`config.mk`:
```
export PLATFORM = asap7
export DESIGN_NAME = input_debouncer_flat
export DESIGN_NICKNAME = d
export VERILOG_FILES = /design/src/rtl/input_debouncer_if.sv /design/src/rtl/input_debouncer.sv /design/src/flat_wrapper.sv
export SDC_FILE = /design/constraint.sdc
export NUM_CORES = 1
export LEC_CHECK = 0
export ABC_AREA = 0
export BUFFER_PORTS_ARGS = -buffer_cell BUFx2_ASAP7_75t_R
export CAP_MARGIN = 15
export CORE_AREA = 1 1 5.1 5.3
export CORNER = WC
export CTS_CLUSTER_DIAMETER = 20
export DETAILED_ROUTE_END_ITERATION = 8
export DIE_AREA = 0 0 6.1 6.3
export SETUP_SLACK_MARGIN = 20.0
export SLEW_MARGIN = 15
export SYNTH_ARGS = -nofsm -noshare
export SYNTH_HDL_FRONTEND = slang
export SYNTH_SLANG_ARGS = --single-unit
```
`constraint.sdc`:
```
# times in ps, capacitances in fF
create_clock -name clk_i -period 700 [get_ports clk_i]
set_input_delay 105 -clock clk_i [delete_from_list [all_inputs] [get_ports clk_i]]
set_output_delay 105 -clock clk_i [all_outputs]
set_load 0.5 [all_outputs]
```
`src/rtl/input_debouncer_if.sv`:
```
`default_nettype none
// ============================================================================
// Module      : input_debouncer_if
// Description : Signal bundle between a raw-input source and the debouncer.
//               The master drives the raw level and sample qualifier; the
//               slave (the debouncer) returns the clean level and edge pulses.
// Revision    : 1.0 - initial release
// ============================================================================
interface input_debouncer_if;
    logic raw_i;
    logic sample_en_i;
    logic level_o;
    logic rise_o;
    logic fall_o;
    logic busy_o;

    modport master (
        output raw_i,
        output sample_en_i,
        input  level_o,
        input  rise_o,
        input  fall_o,
        input  busy_o
    );

    modport slave (
        input  raw_i,
        input  sample_en_i,
        output level_o,
        output rise_o,
        output fall_o,
        output busy_o
    );
endinterface
`default_nettype wire

```
`src/rtl/input_debouncer.sv`:
```
`default_nettype none
// ============================================================================
// Module      : input_debouncer
// Description : Synchronises an asynchronous single-bit input and only lets a
//               new level through once it has been seen for STABLE_CYCLES
//               consecutive enabled samples. Emits one-cycle rise/fall pulses
//               aligned with the first cycle of the new level.
// Revision    : 1.0 - initial release
// ============================================================================
module input_debouncer #(
    parameter int unsigned SYNC_STAGES   = 2,
    parameter int unsigned STABLE_CYCLES = 4,
    parameter logic        RESET_LEVEL   = 1'b0
) (
    input  logic             clk_i,
    input  logic             reset_i,
    input_debouncer_if.slave bus
);

    localparam int unsigned      c_cnt_w    = (STABLE_CYCLES > 1) ? $clog2(STABLE_CYCLES) : 1;
    localparam logic [c_cnt_w-1:0] c_cnt_zero = '0;
    localparam logic [c_cnt_w-1:0] c_cnt_one  = c_cnt_w'(1);
    localparam logic [c_cnt_w-1:0] c_cnt_max  = c_cnt_w'(STABLE_CYCLES - 1);

    localparam logic [0:0] c_st_idle  = 1'b0;
    localparam logic [0:0] c_st_count = 1'b1;

    logic [SYNC_STAGES-1:0] r_sync;
    logic [0:0]             r_state;
    logic [c_cnt_w-1:0]     r_cnt;
    logic                   r_level;
    logic                   r_rise;
    logic                   r_fall;

    logic                   w_s;
    logic                   w_differ;

    // Last synchroniser stage is the sample the filter works on; a
    // candidate transition exists whenever it disagrees with the output.
    assign w_s      = r_sync[SYNC_STAGES-1];
    assign w_differ = (w_s != r_level);

    // Metastability chain, free-running regardless of the sample qualifier.
    always_ff @(posedge clk_i) begin
        if (reset_i) begin
            r_sync <= {SYNC_STAGES{RESET_LEVEL}};
        end else begin
            r_sync <= {r_sync[SYNC_STAGES-2:0], bus.raw_i};
        end
    end

    // Stability filter: count consecutive disagreeing samples, commit the
    // new level on the last one, and drop back to idle on any agreement.
    always_ff @(posedge clk_i) begin
        if (reset_i) begin
            r_state <= c_st_idle;
            r_cnt   <= c_cnt_zero;
            r_level <= RESET_LEVEL;
            r_rise  <= 1'b0;
            r_fall  <= 1'b0;
        end else begin
            // Pulses last one clock; disabled cycles never carry a pulse.
            r_rise <= 1'b0;
            r_fall <= 1'b0;
            if (bus.sample_en_i) begin
                if (r_state == c_st_idle) begin
                    if (w_differ) begin
                        r_state <= c_st_count;
                        r_cnt   <= c_cnt_one;
                    end else begin
                        r_cnt   <= c_cnt_zero;
                    end
                end else begin
                    if (!w_differ) begin
                        // Excursion ended early: glitch, discard it.
                        r_state <= c_st_idle;
                        r_cnt   <= c_cnt_zero;
                    end else if (r_cnt == c_cnt_max) begin
                        r_level <= w_s;
                        r_rise  <= w_s;
                        r_fall  <= ~w_s;
                        r_state <= c_st_idle;
                        r_cnt   <= c_cnt_zero;
                    end else begin
                        r_cnt   <= r_cnt + c_cnt_one;
                    end
                end
            end
        end
    end

    assign bus.level_o = r_level;
    assign bus.rise_o  = r_rise;
    assign bus.fall_o  = r_fall;
    assign bus.busy_o  = (r_state == c_st_count);

endmodule
`default_nettype wire

```
`src/flat_wrapper.sv`:
```
// flat-port wrapper written by rule: the top's interface ports become plain ports
module input_debouncer_flat 
#(
    parameter int unsigned SYNC_STAGES   = 2,
    parameter int unsigned STABLE_CYCLES = 4,
    parameter logic        RESET_LEVEL   = 1'b0
)
  (clk_i, reset_i, bus_raw_i, bus_sample_en_i, bus_level_o, bus_rise_o, bus_fall_o, bus_busy_o);
  input_debouncer_if bus_i ();
  input  logic clk_i;
  input  logic reset_i;
  input wire logic [$bits(bus_i.raw_i)-1:0] bus_raw_i;
  input wire logic [$bits(bus_i.sample_en_i)-1:0] bus_sample_en_i;
  output wire logic [$bits(bus_i.level_o)-1:0] bus_level_o;
  output wire logic [$bits(bus_i.rise_o)-1:0] bus_rise_o;
  output wire logic [$bits(bus_i.fall_o)-1:0] bus_fall_o;
  output wire logic [$bits(bus_i.busy_o)-1:0] bus_busy_o;
  assign bus_i.raw_i = bus_raw_i;
  assign bus_i.sample_en_i = bus_sample_en_i;
  assign bus_level_o = bus_i.level_o;
  assign bus_rise_o = bus_i.rise_o;
  assign bus_fall_o = bus_i.fall_o;
  assign bus_busy_o = bus_i.busy_o;
  input_debouncer #(.SYNC_STAGES(SYNC_STAGES), .STABLE_CYCLES(STABLE_CYCLES), .RESET_LEVEL(RESET_LEVEL)) u_core (.clk_i(clk_i), .reset_i(reset_i), .bus(bus_i));
endmodule
```
# Yosys cells after proc, flatten, opt, wreduce, memory -nomap -nowiden
# Cells that the tools add are included.
[word_totals]
wordCells = 24
in_bits = 4
register_bits = 8
[op_classes]
addsub = 1
eq_ne = 2
n_reduce_logical = 2
bitwise_logic = 5
n_mux = 8
[op_table]
columns = ["cell", "n"]
rows = [
  ["2-bit 2-to-1 mux", 3],
  ["1-bit 2-to-1 mux", 5],
  ["1-bit NOT", 5],
  ["5-bit OR reduction", 1],
  ["4-bit AND reduction", 1],
  ["2-bit by 1-bit adder with 2-bit output, second input constant", 1],
  ["2-bit equality test, second input constant", 1],
  ["1-bit != test", 1],
]

# Longest topological paths before layout
# Gate-level depths: netlist of the first run.
[logic_depth]
word_depth = 4
depth_mapped = 5
ltp_nobuf = 4

# Worst setup path before layout of the first run
# OpenSTA, ideal clock, no wires.
[synth_path]
kind = "register -> register"
startpoint = "reg u_core.r_state, in the netlist u_core.bus.busy_o"
endpoint = "reg u_core.r_level, in the netlist u_core.bus.level_o"
setup_slack_ps = 396.2
arrival_ps = 276.5
path_buffers = 1
required_ps = 672.7
path_stages_with_launch = 6
cell_sequence = "DFFHQNx1 -> OR3x1 -> OR2x2 -> NAND2x1 -> OA211x2 -> BUFx3"
[synth_via]
elab_chain_len = 1
[synth_lines]
columns = ["item", "line_no", "source"]
rows = [
  ["from (decl)", "input_debouncer.sv:29", "logic [0:0] r_state;"],
  ["from (signal assigned)", "input_debouncer.sv:56", "r_state <= c_st_idle;"],
  ["from (signal assigned)", "input_debouncer.sv:68", "r_state <= c_st_count;"],
  ["from (signal assigned)", "input_debouncer.sv:76", "r_state <= c_st_idle;"],
  ["4-bit AND reduction (no line)", "-", ""],
  ["to (signal assigned)", "input_debouncer.sv:79", "r_level <= w_s;"],
  ["to (decl)", "input_debouncer.sv:31", "logic r_level;"],
]
# Every way passes these cells.
# A chain may end at the register's enable or synchronous reset.

# Worst setup path after layout of the first run
[layout_path]
startpoint = "reg u_core.r_state, in the netlist u_core.bus.busy_o"
endpoint = "out bus_busy_o"
[layout_rtl]
columns = ["item", "line_no", "source"]
rows = [
  ["to (decl)", "flat_wrapper.sv:17", "output wire logic [$bits(bus_i.busy_o)-1:0] bus_busy_o;"],
]
# No word-level cell between the ends.

==> flow_metrics.tcl, run 1 <==
set metrics [dict create \
    antenna_cells 0 \
    p_leak_nw 71.50 \
    hold_depth 1 \
    vias 315 \
    synth_warnings 1 \
    clock.fmax_mhz 3127 \
    slowest_stage "DFFHQNx1" \
    postCtsSetupBuffers 0 \
    dp_hpwl_um 51.30 \
    reg2reg_slack_ps 394 \
    area_growth_pct 27.40 \
    h-tree-depth 1 \
    slew_headroom_pct 73.57 \
    required_ps 595 \
    finalCritPeriodShare_pct 45.69 \
    io-pin-count 8 \
    route.detailed.drc 0 \
    maxCapViolations 0 \
    clk_path_buf_depth 2 \
    yosysTopAreaCell "DFFHQNx1" \
    start_util_pct 30.49 \
    tightest_slew_ps 84.57 \
    setup_tns_ps 0 \
    fillCellCount 78 \
    grt_overflow 0 \
    period_minus_slack_ps 319.8 \
    fin_cells 77 \
    ctsResizeCount 0 \
    vdd_drop_max_v 0.0006909 \
    die_w_um 6.100 \
    min_to "u_core.r_sync[1]" \
    die_h_um 6.300 \
    insertion_delay_ps 54 \
    core_um2 16.40 \
    setup_violations 0 \
    end_kind "primary output" \
    status "completed" \
    synth_area_per_cell_um2 0.1250 \
    synth_top_area_share_pct 46.65 \
    drive_gt1_share_pct 36.17 \
    ys.flop_type "DFFHQNx1" \
    dieArea_um2 38.43 \
    netlist_instances 40 \
    portBuffers 7 \
    critical_path.max_stage_delay_ps 108 \
    path_class "flop to primary output" \
    yosysSeqAreaShare_pct 46.65 \
    grt_max_degree 6 \
    cp_data_arrival_time_ps 215 \
    drt_wl_total_um 62 \
    grt_pass1_wl_um 116 \
    cp_max_fo 5 \
    drt_iter0_markers 0 \
    yosys-top-cells-area "DFFHQNx1 47%, INVx1 7.0%, NOR2x1 5.2%" \
    root_buffer "BUFx2" \
    first_global_vias 313 \
    hold_buffers 0 \
    total_power_w 0.00001887 \
    synth_cell_type_count 17 \
    wl_per_cell_um 0.8052 \
    r2r_end "u_core.bus.rise_o" \
    final-hold-violation-count 0 \
    place_inst 74 \
    gp_congestion 0.4581 \
    syn-num-nets 44 \
    drtAntennaViolNets 0 \
    async_flop_share_pct 0 \
    final_max_slew_viol_count 0 \
    cts.sink_count 8 \
    ys_top_cells_by_count "8 x DFFHQNx1, 8 x INVx1, 3 x NOR2x1" \
    dr.pass1.iters 1 \
    r2r_start "u_core.bus.busy_o" \
    fin_skew_ps 3.355 \
    seqCellArea_um2 2.333 \
    multi_input_area_um2 1.968 \
    rsz0062_at_grt "no" \
    critPathLaunchType "flop" \
    clk_pin_slew_ps 23 \
    cts_tree "done" \
    min_from "u_core.r_sync[0]" \
    grt_usage_pct 2.540 \
    crit_chain "INVx1 > BUFx2" \
    nNetsFinal 53 \
    numCtsBuffers 3 \
    vias_per_cell 4.091 \
    num_rows 15 \
    r2r_cells 4 \
    hp-class "flop to flop" \
    power_density_nw_per_um2 2961 \
    syn_area_um2 5.001 \
    synth_seq_cells 8 \
]
how the worst max path moves through the flow:
| stage | from | end | slack [ps] | cells after the start |
|---|---|---|---|---|
| after floorplan | u_core.bus.busy_o | u_core.bus.level_o | 396 | 5 |
| after global placement | bus_sample_en_i | u_core.bus.rise_o | 386 | 5 |
| after detailed placement | bus_sample_en_i | u_core.bus.fall_o | 385 | 5 |
| after CTS | u_core.bus.level_o | bus_level_o | 378 | 2 |
| after global routing | u_core.bus.level_o | bus_level_o | 368 | 2 |
| final | u_core.bus.busy_o | bus_busy_o | 380 | 2 |
cell usage in the layout (no fill, tap or decap), drive strengths merged:
cell    Yosys  final
OA211       1      1
OAI22       1      1
INV        10     10
BUF         3     10
XNOR2       1      1
OR2         1      1
AOI21       1      1
OAI21       1      1
NOR2        3      3
NAND2       2      2
OR4         2      2
AO32        2      2
AND2        2      2
OR3         2      2
DFFHQN      8      8
state kept, by name, indices dropped and copies added (netlist names):
register / count
u_core.r_cnt: 2
u_core.bus.rise_o: 1
u_core.r_sync: 2
u_core.bus.fall_o: 1
u_core.bus.level_o: 1
u_core.bus.busy_o: 1
area by class of cell:
class                      instances  share of cell area (%)
timing repair buffer               7                   8.009
clock buffer                       3                   3.432
tap                               30                   13.73
sequential                         8                   36.61
inverter                          10                   7.323
multi-input combinational         19                   30.89
report_power, final:
part           switching [W]  internal (W)
Combinational    0.000000588   0.000000510
Sequential       0.000000191     0.0000109
Clock             0.00000324    0.00000340
Total             0.00000402     0.0000148
through the flow:
| stage | hold slack (ps) | utilization, % | setup WS (ps) | cell area (um^2) |
|---|---|---|---|---|
| floorplan | 70.20 | - | 396.2 | 5.001 |
| CTS | 68.71 | 38.84 | 378.1 | 6.371 |
| global route | 70.67 | 38.84 | 368.4 | 6.371 |
| global placement | 71.79 | 37.51 | 386.5 | 6.153 |
| finish | 68.16 | 38.84 | 380.2 | 6.371 |
| detailed placement | 72.27 | 37.51 | 385.4 | 6.153 |
cells by family after synthesis:
group	count (synthesis)	synth area share, %
buffers and inverters	13	13.99
AND/OR/NAND/NOR	12	21.57
flip-flops	8	46.65
AO/OA/AOI/OAI	6	14.58
XOR/XNOR	1	3.207
critical path, delay by kind of cell (launching register included):
family,cells,cell delay (ps)
buffers and inverters,2,54
DFF,1,108
layer usage:
metal	GRT usage (%)	vias to the layer above	routed length (um)
M6	0	0	0
M4	3.211	6	12
M1	-	139	-
M5	1.197	0	2
M3	3.743	22	23
M2	4.821	148	23
M7	0	-	0
Note: power is estimated with default switching activity, not from simulation.
==> run 2, diff against run 1 <==
- clock period: 700 -> 270 ps (I/O delays scaled with it)
==> run 2 against run 1 <==
Sequential power increased to 2.6 times the previous value; die area unchanged; total power increased to 2.6 times the previous value; register-to-register slack got worse by 390 ps; sequential cell count unchanged; routed wire length increased by 21%; first-iteration DRC count increased by 3; cell count increased by 12%; critical path depth increased by 2; sequential share of layout area decreased by 3.8 points; non-clock buffer count increased by 9; hold slack got worse by 61 ps; largest cell class unchanged; largest power group unchanged.
==> flow_metrics.tcl, run 2 (synthesized netlist as in run 1, its figures left out) <==
set metrics [dict create \
    status "completed" \
    end_kind "flop" \
    vias_per_cell 3.977 \
    dp_hpwl_um 58.50 \
    critical_path.max_stage_delay_ps 80 \
    reg_top3 "u_core.r_cnt x2, u_core.r_sync x2" \
    final_max_slew_viol_count 0 \
    final_util_pct 43.29 \
    die_h_um 6.300 \
    final_cell_mix "16 x BUFx2, 8 x DFFHQNx1, 6 x INVx1, 4 x INVx2" \
    r2r_end "u_core.bus.fall_o" \
    slowest_stage "DFFHQNx1" \
    hp-class "primary input to flop" \
    area_growth_pct 41.98 \
    drtAntennaViolNets 0 \
    finalCritPeriodShare_pct 97.28 \
    nNetsFinal 62 \
    power_density_nw_per_um2 7014 \
    dp_slack_ps -2.536 \
    numCtsBuffers 3 \
    vias 342 \
    fin_ws_ps 7.337 \
    cts.sink_count 8 \
    grt_overflow 0 \
    die_w_um 6.100 \
    num_rows 15 \
    antenna_cells 0 \
    p_leak_nw 89.67 \
    min_to "u_core.r_sync[1]" \
    r2r_start "u_core.bus.busy_o" \
    drt-m2-wl_um 28 \
    total_power_w 0.00004980 \
    dr.pass1.iters 2 \
    h-tree-depth 1 \
    cp_max_fo 4 \
    maxCapViolations 0 \
    tightest_slew_ps 52.56 \
    critPathLaunchType "flop" \
    insertion_delay_ps 55 \
    route.detailed.drc 0 \
    start_util_pct 30.49 \
    slew_headroom_pct 83.57 \
    period_minus_slack_ps 262.7 \
    rsz0062_at_grt "yes" \
    fillCellCount 85 \
    root_buffer "BUFx2" \
    drt_wl_total_um 75 \
    fin_skew_ps 3.948 \
    portBuffers 7 \
    gp_congestion 0.4574 \
    wl_per_cell_um 0.8721 \
    cts_tree "done" \
    mostFrequentLayoutCell "BUFx2" \
    clk_path_buf_depth 2 \
    r2r_cells 4 \
    min_from "reset_i" \
    whs_ps 6.742 \
    grt_pass1_wl_um 124 \
    drt_iter0_markers 3 \
    hold_buffers 0 \
    clk_pin_slew_ps 24 \
    cp_data_arrival_time_ps 301 \
    drive_gt1_share_pct 50.00 \
    wl_m3_um 32 \
    wl_m4_um 9 \
    core_um2 16.40 \
    final-hold-violation-count 0 \
    first_global_vias 320 \
    grt_max_degree 6 \
    vdd_drop_max_v 0.001950 \
    crit_chain "OR3x1 > OR2x2 > OR4x1 > INVx2" \
    setup_violations 0 \
    clock.fmax_mhz 3807 \
    reg2reg_slack_ps 7 \
    io-pin-count 8 \
    hold_depth 2 \
    grt_usage_pct 2.869 \
    path_class "flop to flop" \
    dieArea_um2 38.43 \
    required_ps 308 \
]
run 2: routing by layer:
layer / global-route usage (%) / part of all wire [%] / vias up
M4: 3.211 / 12 / 9
M3: 4.231 / 43 / 13
M5: 2.176 / 6.7 / 0
M2: 5.041 / 37 / 163
M7: 0 / 0 / -
M6: 0 / 0 / 0
M1: - / - / 157
run 2: through the flow:
stage,area (um^2),cells,TNS [ps]
final,7.100,86,0
after global routing,7.100,86,-1.001
after CTS,6.751,82,0
after detailed placement,6.517,79,-4.197
after global placement,6.517,79,-4.104
after floorplan,5.030,40,-90.38
run 2: power by group:
part           switching (W)  internal [W]    total, W
clock network     0.00000873    0.00000880   0.0000175
logic             0.00000191    0.00000181  0.00000379
registers        0.000000280     0.0000282   0.0000285
total              0.0000109     0.0000388   0.0000498
run 2: worst max path at each step:
| stage | endpoint | cells past startpoint | from |
|---|---|---|---|
| final | u_core.bus.fall_o | 4 | u_core.bus.busy_o |
| after global routing | u_core.bus.fall_o | 4 | u_core.r_cnt[1] |
| after CTS | u_core.bus.fall_o | 4 | u_core.bus.busy_o |
| after detailed placement | u_core.bus.fall_o | 4 | u_core.bus.busy_o |
| after global placement | u_core.bus.fall_o | 4 | u_core.r_cnt[0] |
| after floorplan | u_core.bus.level_o | 5 | u_core.bus.busy_o |
run 2: timing repair:
item / in CTS / in global routing
cloned: 0 / 0
resized for setup: 1 / 4
setup endpoints to repair: 4 / 6
pin swaps: 3 / 1
setup buffers: 0 / 4
run 2: layout make-up:
class | instances | area [um^2] | area share (%)
multi-input cells | 19 | 1.968 | 27.72
inverters | 10 | 0.4957 | 6.982
flip-flops and latches | 8 | 2.333 | 32.85
clock buffers | 3 | 0.2187 | 3.080
well taps | 30 | 0.8748 | 12.32
repair buffers | 16 | 1.210 | 17.04
run 2: worst max-delay path, delay by kind of cell (launching register included):
kind,cells,cell delay [ps]
simple gates,3,154
flops,1,80
buf+inv,1,13
==> run 3, diff against run 2 <==
- ABC_AREA: 0 -> 1
==> run 3 against run 2 <==
Synthesized area increased by 15%; register-to-register slack improved by 6 ps; largest cell class is now multi-input gates; routed wire length increased by 5.3%; count of clock-buffer cells in the layout unchanged; combinational power increased by 20%; sequential power about the same; critical endpoint is now u_core.bus.level_o; clock power about the same; critical path depth unchanged; synthesized cell count increased by 10%.
==> flow_metrics.tcl, run 3 <==
set metrics [dict create \
    clock.fmax_mhz 3902 \
    combinationalPowerShare_pct 8.9 \
    syn_area_um2 5.730 \
    maxCapViolations 0 \
    fin_skew_ps 2.837 \
    place_area_um2 7.188 \
    final_cell_mix "14 x BUFx2, 8 x DFFHQNx1, 6 x INVx1, 6 x NAND2x1, 4 x AOI21x1" \
    finalCritPeriodShare_pct 94.92 \
    slowest_stage "DFFHQNx1" \
    vias_per_cell 4.157 \
    vdd_drop_max_v 0.001655 \
    fin_cells 89 \
    clk_path_buf_depth 2 \
    path_class "flop to flop" \
    wl_per_cell_um 0.8876 \
    end_kind "flop" \
    ys.flop_type "DFFHQNx1" \
    dr.pass1.iters 3 \
    required_ps 307 \
    synth_seq_cells 8 \
    cp_data_arrival_time_ps 293 \
    reg_top3 "u_core.r_cnt x2, u_core.r_sync x2" \
    status "completed" \
    crit_chain "XOR2x1 > NAND2x1 > OAI21x1 > AOI21x1" \
    cts.sink_count 8 \
    place_inst 82 \
    setup_tns_ps 0 \
    nNetsFinal 65 \
    grt_pass1_wl_um 140 \
    critical_path.max_stage_delay_ps 104 \
    die_w_um 6.100 \
    drt_wl_total_um 79 \
    synthAdderAreaFrac_pct 0 \
    synth_compound_area_share_pct 16.79 \
    root_buffer "BUFx2" \
    grt_max_degree 7 \
    final-hold-violation-count 0 \
    synth.most_common_cell "DFFHQNx1" \
    clkPwrFrac_pct 34.9 \
    final_util_pct 47.20 \
    p_int_w 0.00003896 \
    synth_xor_area_share_pct 3.053 \
    clk_pin_slew_ps 24 \
    async_flop_share_pct 0 \
    die_h_um 6.300 \
    synth_top_area_share_pct 40.71 \
    slew_headroom_pct 76.05 \
    drt_iter0_markers 2 \
    setup_violations 0 \
    area_growth_pct 35.11 \
    power_density_nw_per_um2 6570 \
    hp-class "primary input to flop" \
    final_max_slew_viol_count 0 \
    tightest_slew_ps 76.63 \
    yosysTopAreaCell "DFFHQNx1" \
    sw_frac_of_total_pct 23.24 \
    num_rows 15 \
    synth_cell_type_count 17 \
    synth_warnings 1 \
    power_frac_seq_pct 56.2 \
    period_minus_slack_ps 256.3 \
    syn-num-nets 48 \
    numCtsBuffers 3 \
    h-tree-depth 1 \
    io-pin-count 8 \
    yosys-top-cells-area "DFFHQNx1 41%, NAND2x1 9.2%, NAND3x1 8.4%" \
    fin_area_um2 7.742 \
    dp_hpwl_um 65.80 \
    gp_congestion 0.4777 \
    vias 370 \
    first_global_vias 377 \
    yosysSeqAreaShare_pct 40.71 \
    route.detailed.drc 0 \
    fillCellCount 94 \
    antenna_cells 0 \
    drive_gt1_share_pct 38.98 \
    core_um2 16.40 \
    synthSimpleGateAreaFrac_pct 29.52 \
    grt_overflow 0 \
    rsz0062_at_grt "yes" \
    switching_power_w 0.00001182 \
    grt_usage_pct 3.135 \
    cts_tree "done" \
    synth_area_per_cell_um2 0.1302 \
    whs_ps 10.16 \
    insertion_delay_ps 54 \
    cp_max_fo 3 \
    critical-path-top-delay-family "flip-flops" \
    synth_comb_area_leader "simple AND/OR/NAND/NOR gates" \
    drtAntennaViolNets 0 \
    p_leak_nw 91.06 \
    ys_top_cells_by_count "8 x DFFHQNx1, 7 x INVx1, 6 x NAND2x1, 4 x AOI21x1" \
    netlist_instances 44 \
    portBuffers 7 \
    start_util_pct 34.93 \
    critPathLaunchType "flop" \
    cp.buffers_inverters 0 \
    mostFrequentLayoutCell "BUFx2" \
    dieArea_um2 38.43 \
]
-- run 3: what timing repair did --
item	in CTS	in global routing
resized for setup	1	1
setup buffers	2	2
endpoints found under the setup margin	6	7
cloned	0	0
pin swaps	0	4
hold buffers	0	0
-- run 3: kinds of logic (layout without fill, tap and decap cells) --
| kind of cell | Yosys count | in the layout |
|---|---|---|
| AOI/OAI and AO/OA | 8 | 8 |
| xor gates and xnor gates | 1 | 1 |
| buffers and inverters | 11 | 26 |
| DFF | 8 | 8 |
| and+or+nand+nor | 16 | 16 |
-- run 3: metal layers --
layer,routed length (um),global-route usage (%),up-vias
M4,9,2.638,7
M1,-,-,163
M2,26,5.215,187
M7,0,0,-
M5,3,2.176,0
M3,39,5.614,13
M6,0,0,0
-- run 3: through the flow --
step                      setup WS (ps)    power, W
after global routing              5.763  0.00005204
after CTS                         9.983  0.00005089
after global placement            8.002  0.00003361
after floorplan                   12.37  0.00003225
final                             13.72  0.00005087
after detailed placement          8.070  0.00003361
-- run 3: cell type report --
cell class	count	area [um^2]	share of cell area, %
Inverter	10	0.5103	6.591
Timing Repair Buffer	13	0.9769	12.62
Sequential cell	8	2.333	30.13
Multi-Input combinational cell	25	2.829	36.53
Tap cell	30	0.8748	11.30
Clock buffer	3	0.2187	2.825
-- run 3: final timing paths --
kind	startpoint	endpoint	slack [ps]	cells after the start
setup / recovery	u_core.bus.level_o	u_core.bus.level_o	14	4
hold / removal	reset_i	u_core.bus.level_o	10	2
setup reg to reg	u_core.bus.level_o	u_core.bus.level_o	14	4
hold reg to reg	u_core.r_sync[0]	u_core.r_sync[1]	73	1
-- run 3: power by group through the flow --
stage           logic [W]  clock network, W  registers (W)
6_report       0.00000453         0.0000178      0.0000286
5_1_grt        0.00000477         0.0000187      0.0000286
4_1_cts        0.00000414         0.0000181      0.0000287
3_5_place_dp   0.00000395                 0      0.0000297
3_3_place_gp   0.00000396                 0      0.0000297
2_1_floorplan  0.00000263                 0      0.0000296
